<file path="src/rtl/mem_stream_reader.sv">
// Read-side streaming master: reads a contiguous word range from a 0-latency memory
// into a 2-entry FIFO drained over valid/ready. Optional MEM_READER_STATS_EN adds a stall counter.
module mem_stream_reader #(
  parameter int WIDTH  = 16,
  parameter int HEIGHT = 128,
  parameter int LEN_W  = 8,
  localparam int AW    = $clog2(HEIGHT)
) (
  input  logic             clk,
  input  logic             arst_n_in,
  input  logic             start,
  input  logic [AW-1:0]    base_addr,
  input  logic [LEN_W-1:0] length,
  output logic             busy,
  output logic             done,
  output logic [AW-1:0]    mem_read_addr,
  output logic             mem_read_en,
  input  logic [WIDTH-1:0] mem_qout,
  output logic [WIDTH-1:0] out_data,
  output logic             out_valid,
  input  logic             out_ready,
  output logic [15:0]      stall_cnt
);

  typedef enum logic [1:0] {IDLE, READ, DRAIN} state_e;

  state_e           state_q, state_d;
  logic [AW-1:0]    addr_q, addr_d;
  logic [LEN_W-1:0] rem_q, rem_d;
  logic [WIDTH-1:0] buf0_q, buf0_d, buf1_q, buf1_d;
  logic [1:0]       cnt_q, cnt_d;
  logic             done_q, done_d;
  logic             pop, push;

  assign out_valid     = (cnt_q != 2'd0);
  assign out_data      = buf0_q;
  assign pop           = out_valid && out_ready;
  assign mem_read_addr = addr_q;
  assign mem_read_en   = push;
  assign busy          = (state_q != IDLE);
  assign done          = done_q;

  // A pop in the same cycle frees a slot, so a full buffer can still accept a read.
  assign push = (state_q == READ) && (rem_q != '0) && ((cnt_q - {1'b0, pop}) < 2'd2);

  // buf0 is always the head; buf1 only holds the second entry when count is 2.
  always_comb begin
    buf0_d = buf0_q;
    buf1_d = buf1_q;
    cnt_d  = cnt_q;
    case ({push, pop})
      2'b10: begin
        if (cnt_q == 2'd0) buf0_d = mem_qout;
        else               buf1_d = mem_qout;
        cnt_d = cnt_q + 2'd1;
      end
      2'b01: begin
        buf0_d = buf1_q;
        cnt_d  = cnt_q - 2'd1;
      end
      2'b11: begin
        if (cnt_q == 2'd1) begin
          buf0_d = mem_qout;
        end else begin
          buf0_d = buf1_q;
          buf1_d = mem_qout;
        end
      end
      default: ;
    endcase
  end

  always_comb begin
    state_d = state_q;
    addr_d  = addr_q;
    rem_d   = rem_q;
    done_d  = 1'b0;
    case (state_q)
      IDLE: begin
        if (start) begin
          if (length != '0) begin
            addr_d  = base_addr;
            rem_d   = length;
            state_d = READ;
          end else begin
            done_d = 1'b1;
          end
        end
      end
      READ: begin
        if (push) begin
          addr_d = addr_q + 1'b1;
          rem_d  = rem_q - 1'b1;
          if (rem_q == LEN_W'(1)) state_d = DRAIN;
        end
      end
      DRAIN: begin
        if (cnt_d == 2'd0) begin
          state_d = IDLE;
          done_d  = 1'b1;
        end
      end
      default: state_d = IDLE;
    endcase
  end

  always_ff @(posedge clk or negedge arst_n_in) begin
    if (!arst_n_in) begin
      state_q <= IDLE;
      addr_q  <= '0;
      rem_q   <= '0;
      buf0_q  <= '0;
      buf1_q  <= '0;
      cnt_q   <= 2'd0;
      done_q  <= 1'b0;
    end else begin
      state_q <= state_d;
      addr_q  <= addr_d;
      rem_q   <= rem_d;
      buf0_q  <= buf0_d;
      buf1_q  <= buf1_d;
      cnt_q   <= cnt_d;
      done_q  <= done_d;
    end
  end

`ifdef MEM_READER_STATS_EN
  logic [15:0] stall_q, stall_d;

  always_comb begin
    stall_d = stall_q;
    if ((state_q == IDLE) && start)                            stall_d = '0;
    else if (out_valid && !out_ready && (stall_q != 16'hFFFF)) stall_d = stall_q + 16'd1;
  end

  always_ff @(posedge clk or negedge arst_n_in) begin
    if (!arst_n_in) stall_q <= '0;
    else            stall_q <= stall_d;
  end

  assign stall_cnt = stall_q;
`else
  assign stall_cnt = '0;
`endif

endmodule
</file>
<file path="config.mk">
export PLATFORM = ihp-sg13g2
export DESIGN_NAME = mem_stream_reader
export DESIGN_NICKNAME = d
export VERILOG_FILES = /design/src/rtl/mem_stream_reader.sv
export SDC_FILE = /design/constraint.sdc
export NUM_CORES = 1
export LEC_CHECK = 0
export BUFFER_PORTS_ARGS = -buffer_cell sg13g2_buf_2
export CORE_AREA = 25 25 156 159
export CTS_CLUSTER_SIZE = 8
export DETAILED_ROUTE_END_ITERATION = 8
export DIE_AREA = 0 0 181 184
export PLACE_DENSITY_LB_ADDON = 0.12
export SYNTH_ARGS = -nofsm -noshare
export SYNTH_HDL_FRONTEND = slang
export SYNTH_SLANG_ARGS = --single-unit
export TNS_END_PERCENT = 50
</file>
<file path="constraint.sdc">
create_clock -name clk -period 3.11 [get_ports clk]
set_clock_uncertainty 0.2 [all_clocks]
set_input_delay 0.311 -clock clk [delete_from_list [all_inputs] [get_ports clk]]
set_output_delay 0.311 -clock clk [all_outputs]
set_load 0.05 [all_outputs]
</file>
After elaboration in Yosys (flattened, before gate mapping)
Index checks and enable logic that the tools add are counted.
{"block": "classes", "n_addsub": 5, "n_lt_le_gt_ge": 1, "eq_ne": 15, "mux": 25, "reduce_logical": 17}
{"op": "two-way mux 16 bit", "n": 4}
{"op": "case mux 16 bit (3 select lines)", "n": 1}
{"op": "case mux 16 bit (2 select lines)", "n": 1}
{"op": "two-way mux 8 bit", "n": 3}
{"op": "two-way mux 7 bit", "n": 3}
{"op": "case mux 8 bit (2 select lines)", "n": 1}
{"op": "nonzero test 8 bit", "n": 2}
{"op": "!= test 2 bit (second input constant)", "n": 7}
{"op": "case mux 7 bit (2 select lines)", "n": 1}
{"op": "two-way mux 2 bit", "n": 5}
{"op": "equality test 8 x 1 -> 1 bit (second input constant)", "n": 1}
{"op": "nonzero test 2 bit", "n": 4}
{"op": "subtractor 8 x 1 -> 8 bit (second input constant)", "n": 1}
{"op": "adder 7 x 1 -> 7 bit (second input constant)", "n": 1}
{"op": "equality test 2 x 1 -> 1 bit (second input constant)", "n": 3}
{"op": "equality test 2 bit (second input constant)", "n": 3}
{"op": "logical NOT 2 bit", "n": 3}
{"op": "case mux 2 bit (3 select lines)", "n": 1}
{"op": "AND reduction 5 bit", "n": 1}
{"op": "case mux 2 bit (2 select lines)", "n": 1}
{"op": "AND reduction 4 bit", "n": 1}
{"op": "logical AND 1 bit", "n": 3}
{"op": "two-way mux 1 bit", "n": 3}
{"op": "AND reduction 3 bit", "n": 1}
{"op": "other kinds (8)", "n": 8}
{"block": "word_totals", "register_bits": 52, "inputBits": 35}

Longest topological paths before layout
Gate-level depths: netlist of the first run.
{"block": "logic_depth", "word_depth": 10, "ltp_mapped": 8, "depth_no_buf": 6}

Worst setup path after synthesis of the first run
No wires, ideal clock.
{"block": "synth_path", "path_type": "register -> register", "start": "register rem_q[1]", "end": "register rem_q[7]", "setup_ps": 126, "arrival_ps": 1190, "t_required_ps": 2784, "setup_slack_ps": 1593, "path_stages_with_launch": 9, "synth_period_minus_slack_ps": 1517, "cell_sequence": "dfrbpq_1 > nor4_2 > a221oi_1 > buf_4 > o21ai_1 > buf_4 > buf_16 > nor3_2 > nand3b_1"}
{"block": "synth_via", "elab_chain_cells": 5, "word_cells_on_any_way": 8}
{"element": "start: declaration", "line_no": "29", "rtl": "logic [LEN_W-1:0] rem_q, rem_d;"}
{"element": "start signal: assignment", "line_no": "119", "rtl": "rem_q <= rem_d;"}
{"element": "nonzero test 8 bit", "line_no": "44", "rtl": "assign push = (state_q == READ) && (rem_q != '0) && ((cnt_q - {1'b0, pop}) < 2'd2);"}
{"element": "logical AND 1 bit (2 in a row)", "line_no": "44"}
{"element": "via mem_read_en", "line_no": "17", "rtl": "output logic mem_read_en,"}
{"element": "!= test 2 bit (no line)"}
{"element": "AND reduction 4 bit (no line)"}
The timed path passes the listed nets, and every way through them passes these cells. The select of a mux whose other input is x is not followed.
A chain may end at the register's enable or synchronous reset.

Worst setup path in the final report of the first run
{"block": "layout_path", "start": "register rem_q[1]", "end": "register addr_q[0] (netlist: mem_read_addr[0])"}
{"block": "layout_via", "elab_chain_cells": 5}
{"element": "nonzero test 8 bit", "line_no": "44"}
{"element": "logical AND 1 bit (2 in a row)", "line_no": "44"}
{"element": "!= test 2 bit (no line)"}
{"element": "AND reduction 4 bit (no line)"}
{"element": "end signal: assignment", "line_no": "118", "rtl": "addr_q <= addr_d;"}
{"element": "end: declaration", "line_no": "28", "rtl": "logic [AW-1:0] addr_q, addr_d;"}
No other way between the ends.

==> summary.txt, run 1 <==
Clock network
  • CTS resizes: 0
  • H-Tree Depth: 3
  • Post-CTS Setup Bufs: 0
  • CTS Buf Count: 9
  • Clock-pin slew on the worst setup and hold paths: roughly 0.05 ns
  • CTS Sinks: 52
  • CTS tree: built
  • Clk Latency, worst-skew pair: around 0.24 ns
  • Root buf cell: buf_4
  • CTS Hold Buffers Added: 0
  • Clk buf depth: 2

Floorplan
  • TAP cells: 0
  • Die Span Y: 184 um
  • Starting Density: between 20 and 30%
  • Die ar.: approximately 0.033 mm^2
  • Top Ports: 78
  • Die width: roughly 180 um
  • # rows: 35
  • Core Area: 0.0173 mm^2

Layout
  • Fin nets: ~420
  • Fraction of layout cells with a size suffix above 1: between 20% and 30%
  • Commonest non-fill, non-tap cells in the layout: buf_2 (62), dfrbpq_1 (52), inv_1 (37)
  • Layout area overhead: 12.6%
  • Antenna cells: 0
  • Most common cell after layout, fill and taps aside: buf_2

Timing
  • Final setup viols: 0
  • Slew headroom: roughly 83%
  • Final setup margin: between 0.9 and 1 ns
  • Worst-margin pin slew: between 0.4 and 0.5 ns
  • Final Cycle Share: 69.7%
  • Unrepaired setup endpoints after global routing: false
  • Total negative slack: 0 ns
  • Max Clk Rate: 0.461 GHz
  • Post-layout min period: ~2.2 ns
  • Final Max Slew Viols: 0
  • Hold Vio Cnt, Final: 0
  • Max-fanout violation count: 0

Placed design
  • Final HPWL DP: roughly 8700 um
  • I/O Buffers: roughly 60
  • Placer congestion estimate: about 0.5
  • Dpl ws: around 0.93 ns

Global routing
  • Vias in the first global route: around 2.4k
  • First-pass GRT wire length: ~17,000 um
  • Largest net degree at the start of global routing: 9
  • Total track usage: ~4.5%
  • Initial antenna violation count: 0
  • GR Overflow Total: 0

Route
  • Routed WL per cell: around 28 um
  • Drt drc: 0
  • Vias per std cell: between 5 and 6
  • Via Count: ~2.2k
  • Total Routed Length: between 10,000 and 15,000 um
  • ANT nets after route: 0
  • Drt first pass iters: 4
  • Initial drt markers: 70

Synthesis
  • Synth Instances: 304
  • Mux contribution to synthesized area: 6.17%
  • Complex-gate fraction of the synthesized area: 17.4%
  • Post-Syn Area: between 0.005 and 0.006 mm^2
  • Sequential area share after synthesis: between 50% and 60%
  • XOR/XNOR Fraction of Synth Area: 0%
  • Simple-Gate Fraction of Synth Area: between 10% and 20%
  • Largest family of logic cells by synthesized area: compound AO/OA/AOI/OAI gates
  • Post-synth top flop: dfrbpq_1
  • Yosys warning count: 1
  • Mean post-synth cell area: around 16 um^2
  • Yosys cell types: 32
  • Synth Register Bits: between 50 and 60

Min path
  • Hold WC Path Type: in -> reg

Critical path
  • Crit Path Category: reg -> reg
  • WP data required: 3.03 ns
  • CP endpoint kind: flop
  • Crit path DAT: between 2 and 2.5 ns
  • Setup crit start kind: flop
  • CP max FO: 8

Pwr
  • Pwr dens: 516 mW/mm^2
  • Lkg Pwr: 748 nW
  • Peak VDD IR: between 6000 and 7000 uV

Flow run
  • Maxcap violations: 0

Status
  • Outcome: complete, no violations
metal layers:
layer	GRT usage, %	wire, um	part of all wire (%)
Metal5	0	0	0
Metal4	0	69	0.64
Metal3	7.35	4960	46
Metal2	11.2	5780	54
path summary, 6_finish.rpt:
check                                            from                            to  slack [ns]  cells after the start
max in group asynchronous                   arst_n_in      out_data[15]$_DFFE_PN0P_        1.87                      4
worst min register to register  buf1_q[4]$_DFFE_PN0P_       out_data[4]$_DFFE_PN0P_        0.10                      2
worst min-delay path                      mem_qout[8]         buf1_q[8]$_DFFE_PN0P_        0.07                      2
worst max-delay path             rem_q[1]$_DFFE_PN0P_  mem_read_addr[0]$_DFFE_PN0P_        0.94                      7
worst max register to register   rem_q[1]$_DFFE_PN0P_  mem_read_addr[0]$_DFFE_PN0P_        0.94                      7
min in group asynchronous                   arst_n_in          rem_q[3]$_DFFE_PN0P_        0.10                      1
area by class of cell:
type / instances / area [um^2]
Fill cell: 1166 / 11600
Sequential cell: 52 / 2550
Multi-Input combinational cell: 184 / 1900
Timing Repair Buffer: 85 / 729
Inverter: 34 / 187
Clock buffer: 9 / 131
Tie cell: 16 / 116
Clock inverter: 4 / 21.8
cells by family after synthesis:
kind of cell / after synthesis
buf+inv: 67
other cells: 1
flops: 52
compound gates: 87
mux: 17
simple gates: 80
stage by stage:
stage               instances  instance area [um^2]  utilization [%]  total power, mW  hold slack (ns)
detailed placement        371                  5480             31.7             2.67           0.0764
floorplan                 319                  5110                -             2.44           0.0666
CTS                       384                  5630             32.6             2.94           0.0588
global placement          371                  5480             31.7             2.67           0.0781
finish                    384                  5630             32.6             2.90           0.0748
global route              384                  5630             32.6             3.10           0.0453
cell usage after synthesis, types with 5 or more instances:
cell | number | share of area (%)
inv_1 | 33 | 3.6
nand2b_1 | 5 | 0.91
nor2_1 | 17 | 2.5
nand2_1 | 25 | 3.6
mux2_1 | 17 | 6.2
o21ai_1 | 29 | 5.3
a21oi_1 | 27 | 4.9
buf_1 | 21 | 3.0
a22oi_1 | 23 | 5.0
dfrbpq_1 | 52 | 51
nand3_1 | 7 | 1.3
critical path, stage by stage (launching register included):
cell and delay [ns]:
dfrbpq_1 0.24, nor4_2 0.31, a221oi_1 0.31, o21ai_1 0.40
buf_2 0.23, buf_1 0.18, nand2b_1 0.11, nand3_1 0.07
power breakdown:
| part | switching (mW) | internal, mW | total (mW) |
|---|---|---|---|
| registers | 0.137 | 1.32 | 1.46 |
| clock network | 0.151 | 0.111 | 0.263 |
| logic | 0.758 | 0.423 | 1.18 |
| total | 1.05 | 1.85 | 2.90 |
sequential cells by signal, summed over array words and instances (netlist names):
| signal | cells |
|---|---|
| buf1_q | 16 |
| cnt_q | 2 |
| done | 1 |
| mem_read_addr | 7 |
| out_data | 16 |
| rem_q | 8 |
| state_q | 2 |
Note: power is estimated with default switching activity, not from simulation.
==> run 2, diff against run 1 <==
- clock period: 3.11 -> 2.2 ns (I/O delays scaled with it)
==> run 2 against run 1 <==
Sequential share of layout area is 3.3 points lower. Cell count grew 8.1%. Highest routed layer unchanged. Largest cell class unchanged. Maximum frequency increased by 15%. Via count rose by 6.0%. Utilization is 2.6 points higher. First-iteration DRC count rose by 100%. Clock power is 43% higher. Critical path depth fell by 1. Count of clock-buffer cells in the layout is the same. Total power grew 43%. Non-clock buffer count grew 31. Register-to-register slack worse by 0.62 ns.
==> summary.txt, run 2 (same netlist as run 1, synthesis figures left out) <==
Layout
  • Fin nets: around 450
  • FF/Latch Area: approximately 0.0025 mm^2
  • Commonest non-fill, non-tap cells in the layout: buf_2 (62), dfrbpq_1 (52), inv_1 (37)
  • Fill count: between 1k and 1.5k
  • Antenna cells: 0
  • Fraction of layout cells with a size suffix above 1: 19.0%
  • Most common cell after layout, fill and taps aside: buf_2
  • Combined area of the multi-input logic cells: 0.00190 mm^2
  • Layout area overhead: 21.4%

Route
  • ANT nets after route: 0
  • Routed WL per cell: 26.3 um
  • Via Count: 2,327
  • Total Routed Length: around 11,000 um
  • Vias per std cell: between 5 and 6
  • Drt first pass iters: 4
  • Initial drt markers: 140
  • Drt drc: 0

Min path
  • Hold Path Depth: 3
  • Hold Path Origin: length[6]
  • Worst Hold End: rem_q[6]$_DFFE_PN0P_
  • Hold WC Path Type: in -> reg

Floorplan
  • Top Ports: a little under 80
  • Die width: 181 um
  • Core Area: between 0.015 and 0.02 mm^2
  • Die Span Y: about 180 um
  • TAP cells: 0
  • # rows: 35
  • Die ar.: roughly 0.033 mm^2
  • Starting Density: 28.9%

Global routing
  • Largest net degree at the start of global routing: 9
  • GR Overflow Total: 0
  • Vias in the first global route: 2,596
  • First-pass GRT wire length: roughly 17,000 um
  • Initial antenna violation count: 0
  • Total track usage: around 4.6%

Clock network
  • Clk Latency, worst-skew pair: about 0.25 ns
  • CTS Sinks: between 50 and 60
  • CTS resizes: 0
  • Root buf cell: buf_4
  • H-Tree Depth: 3
  • CTS tree: built
  • Clk buf depth: 2
  • Clock-pin slew on the worst setup and hold paths: approximately 0.060 ns
  • CTS Buf Count: 9

Critical path
  • Reg2Reg Depth: 6
  • Critical R2R Launch: rem_q[0]$_DFFE_PN0P_
  • CP max FO: 7
  • WP data required: approximately 2.1 ns
  • Setup crit start kind: flop
  • CP endpoint kind: flop
  • Crit Reg-Reg Endpoint: mem_read_addr[1]$_DFFE_PN0P_
  • Crit path DAT: roughly 1.8 ns
  • R2R Setup Slk: between 0.3 and 0.4 ns
  • Crit Path Category: reg -> reg

Pwr
  • Pwr dens: 681 mW/mm^2
  • Lkg Pwr: 727 nW
  • Overall Power: slightly above 4 mW
  • Peak VDD IR: roughly 3900 uV

Timing
  • Max Clk Rate: around 0.53 GHz
  • Max-fanout violation count: 0
  • Slew headroom: roughly 84%
  • Final setup viols: 0
  • Worst-margin pin slew: 0.405 ns
  • Hold Vio Cnt, Final: 0
  • Final Cycle Share: between 80% and 90%
  • Total negative slack: 0 ns
  • Unrepaired setup endpoints after global routing: false
  • Post-layout min period: around 1.9 ns
  • Final Max Slew Viols: 0

Placed design
  • Final HPWL DP: about 8600 um
  • Placer congestion estimate: roughly 0.49
  • I/O Buffers: between 60 and 70

Status
  • Outcome: complete, no violations

Flow run
  • Maxcap violations: 0
run 2: final cells by class:
| cell class | instances | area share (%) |
|---|---|---|
| tie cells | 16 | 1.91 |
| inverters | 34 | 3.08 |
| flip-flops and latches | 52 | 42.0 |
| multi-input cells | 184 | 31.2 |
| clock inverters | 4 | 0.359 |
| clock buffers | 9 | 2.15 |
| repair buffers | 116 | 19.3 |
run 2: worst max path at each step:
stage / startpoint / slack [ns] / endpoint / cells after the start
6_report: rem_q[0]$_DFFE_PN0P_ / 0.32 / mem_read_addr[1]$_DFFE_PN0P_ / 6
5_1_grt: rem_q[1]$_DFFE_PN0P_ / 0.15 / rem_q[3]$_DFFE_PN0P_ / 6
4_1_cts: rem_q[0]$_DFFE_PN0P_ / 0.30 / mem_read_addr[1]$_DFFE_PN0P_ / 6
3_5_place_dp: rem_q[0]$_DFFE_PN0P_ / 0.32 / mem_read_addr[1]$_DFFE_PN0P_ / 6
3_3_place_gp: rem_q[1]$_DFFE_PN0P_ / 0.35 / mem_read_addr[4]$_DFFE_PN0P_ / 6
2_1_floorplan: rem_q[1]$_DFFE_PN0P_ / 0.68 / rem_q[7]$_DFFE_PN0P_ / 8
run 2: report_power, final:
part           switching (mW)  internal, mW  total (mW)
combinational            1.07         0.629        1.70
clock                   0.219         0.157       0.376
sequential              0.193          1.87        2.06
total                    1.48          2.65        4.14
run 2: routing by layer:
metal	vias up	part of all wire, %	routed length (um)	GRT usage [%]
Metal5	-	0	0	0
Metal4	0	0.56	61	0
Metal3	18	49	5290	7.77
Metal2	1034	51	5550	10.8
Metal1	1275	-	-	-
run 2: what timing repair did:
item | in CTS | in global routing
setup buffers | 0 | 0
endpoints found under the setup margin | 0 | 0
hold endpoints to repair | 39 | 1
hold buffers | 23 | 1
run 2: worst max-delay path, stage by stage, from the launching register on:
cell,delay (ns)
dfrbpq_1,0.25
nor4_2,0.32
a221oi_1,0.24
o21ai_1,0.35
buf_1,0.22
or2_1,0.12
a22oi_1,0.06
run 2: per-stage QoR:
step	hold WS, ns	instances	instance area, um^2	util [%]	worst slack [ns]
2_1_floorplan	0.0666	319	5110	-	0.683
3_3_place_gp	0.0778	378	5530	32.0	0.354
3_5_place_dp	0.0824	378	5530	32.0	0.323
4_1_cts	0.00149	414	6050	35.1	0.296
5_1_grt	0.00584	415	6070	35.1	0.146
6_report	0.0177	415	6070	35.1	0.318
==> run 3, diff against run 2 <==
- CELL_PAD_IN_SITES_DETAIL_PLACEMENT: default -> 0
- CELL_PAD_IN_SITES_GLOBAL_PLACEMENT: default -> 1
==> run 3 against run 2 <==
Global-route usage up 0.13 points. Wire length up 4.2%. Register-to-register slack better by 0.09 ns. Flip-flop and latch count unchanged. Worst hold slack worse by 0.0066 ns. Critical path depth up 1. Total power up 0.70%. Final area up 0.27%. Via count down 0.34%. Largest cell class unchanged. Highest routed layer unchanged.
==> summary.txt, run 3 (same netlist as run 1, synthesis figures left out) <==
Route
  • Metal3 routed WL: about 5400 um
  • Total Routed Length: between 10,000 and 15,000 um
  • DR WL Metal4: 13 um
  • WL Metal2: between 5000 and 6000 um
  • Via Count: 2,319
  • Routed WL per cell: between 20 and 30 um
  • Initial drt markers: 76
  • ANT nets after route: 0
  • Vias per std cell: 5.59
  • Drt drc: 0
  • Drt first pass iters: 4
  • Highest routed layer: Metal4

Global routing
  • Largest net degree at the start of global routing: 9
  • GR Overflow Total: 0
  • Vias in the first global route: 2,600
  • Initial antenna violation count: 0
  • First-pass GRT wire length: between 15,000 and 20,000 um
  • Total track usage: around 4.7%

Min path
  • Hold Path Origin: length[4]
  • Hold Path Depth: 3
  • Hold WC Path Type: in -> reg

Critical path
  • Crit path DAT: around 1.7 ns
  • WP data required: 2.11 ns
  • CP endpoint kind: flop
  • Most used cell along the critical path: buf_1
  • Setup crit start kind: flop
  • Crit path largest cell delay: 0.35 ns
  • Worst-path cell chain: nor4_2 -> buf_1 -> a21o_1 -> o21ai_1 -> buf_1 -> a21oi_1 -> a22oi_1
  • CP max FO: 7
  • Slowest-stage cell, CP: o21ai_1
  • Critical R2R Launch: rem_q[0]$_DFFE_PN0P_
  • R2R Setup Slk: 0.41 ns
  • Worst Setup SP: rem_q[0]$_DFFE_PN0P_
  • Reg2Reg Depth: 7
  • Crit Path Category: reg -> reg

Floorplan
  • Top Ports: 78
  • Core Area: around 0.017 mm^2
  • Die ar.: around 0.033 mm^2
  • Die width: ~180 um
  • Starting Density: approximately 29%
  • # rows: 35
  • Die Span Y: 184 um
  • TAP cells: 0

Clock network
  • Root buf cell: buf_4
  • H-Tree Depth: 3
  • CTS resizes: 0
  • CTS Sinks: 52
  • Clk buf depth: 2
  • CTS Hold Buffers Added: 24
  • Clk Latency, worst-skew pair: between 0.2 and 0.25 ns
  • CTS Buf Count: 9
  • Clock-pin slew on the worst setup and hold paths: roughly 0.06 ns
  • CTS tree: built
  • Post-CTS Setup Bufs: 0

Layout
  • FF/Latch Area: between 0.002 and 0.003 mm^2
  • Fraction of layout cells with a size suffix above 1: about a fifth
  • Fill count: between 1k and 1.5k
  • Commonest non-fill, non-tap cells in the layout: buf_2 (61), dfrbpq_1 (52), inv_1 (37)
  • Layout area overhead: 21.7%
  • Most common cell after layout, fill and taps aside: buf_2
  • Antenna cells: 0
  • Core Util, Final: between 30% and 40%
  • Combined area of the multi-input logic cells: around 0.0019 mm^2
  • Fin nets: 448

Timing
  • Final hold slack: 0.0111 ns
  • Unrepaired setup endpoints after global routing: false
  • Final setup viols: 0
  • Slew headroom: around 84%
  • Final Cycle Share: around four fifths
  • Max Clk Rate: 0.559 GHz
  • Total negative slack: 0 ns
  • Post-layout min period: 1.79 ns
  • Worst-margin pin slew: around 0.4 ns
  • Final setup margin: 0.412 ns
  • Max-fanout violation count: 0
  • Hold Vio Cnt, Final: 0
  • Final Max Slew Viols: 0

Placed design
  • Placer congestion estimate: approximately 0.50
  • Dpl ws: just over 0.4 ns
  • I/O Buffers: between 60 and 70
  • Final HPWL DP: a little under 9000 um

Flow run
  • Maxcap violations: 0

Pwr
  • Overall Power: 4.17 mW
  • Peak VDD IR: roughly 9000 uV
  • Pwr dens: just under 700 mW/mm^2
  • Lkg Pwr: around 720 nW

Status
  • Outcome: complete, no violations
## run 3: changes by cell type in the layout (fill, tap and decap cells not counted)
cell / previous run / this run
buf_1: 30 / 29
buf_2: 62 / 61
dlygate4sd3_1: 24 / 26
## run 3: metal layers
layer / up-vias / track usage (%)
Metal1: 1273 / -
Metal2: 1036 / 11.2
Metal3: 10 / 8.00
Metal4: 0 / 0
Metal5: - / 0
## run 3: area by class of cell
cell class / instances / share of cell area (%)
tie cells: 16 / 1.91
inverters: 34 / 3.07
multi-input cells: 184 / 31.1
repair buffers: 116 / 19.5
flip-flops and latches: 52 / 41.8
clock buffers: 9 / 2.15
clock inverters: 4 / 0.358
## run 3: final timing paths
path                                       endpoint
min                            rem_q[4]$_DFFE_PN0P_
min reg2reg                out_data[15]$_DFFE_PN0P_
max                         out_data[5]$_DFFE_PN0P_
max in group asynchronous   out_data[4]$_DFFE_PN0P_
min in group asynchronous      rem_q[0]$_DFFE_PN0P_
max reg2reg                 out_data[5]$_DFFE_PN0P_
## run 3: critical path, delay by kind of cell (launching register included)
family	cells	cell delay [ns]
DFF	1	0.27
and+or+nand+nor	1	0.09
buffers and inverters	2	0.37
AOI/OAI and AO/OA	4	0.72
## run 3: power by group
| part | internal (mW) | switching, mW |
|---|---|---|
| registers | 1.87 | 0.199 |
| clock network | 0.157 | 0.221 |
| logic | 0.633 | 1.09 |
## run 3: stage by stage
stage | instances | cell area, um^2
after floorplan | 319 | 5110
after global placement | 376 | 5510
after detailed placement | 376 | 5510
after CTS | 413 | 6050
after global routing | 415 | 6090
final | 415 | 6090
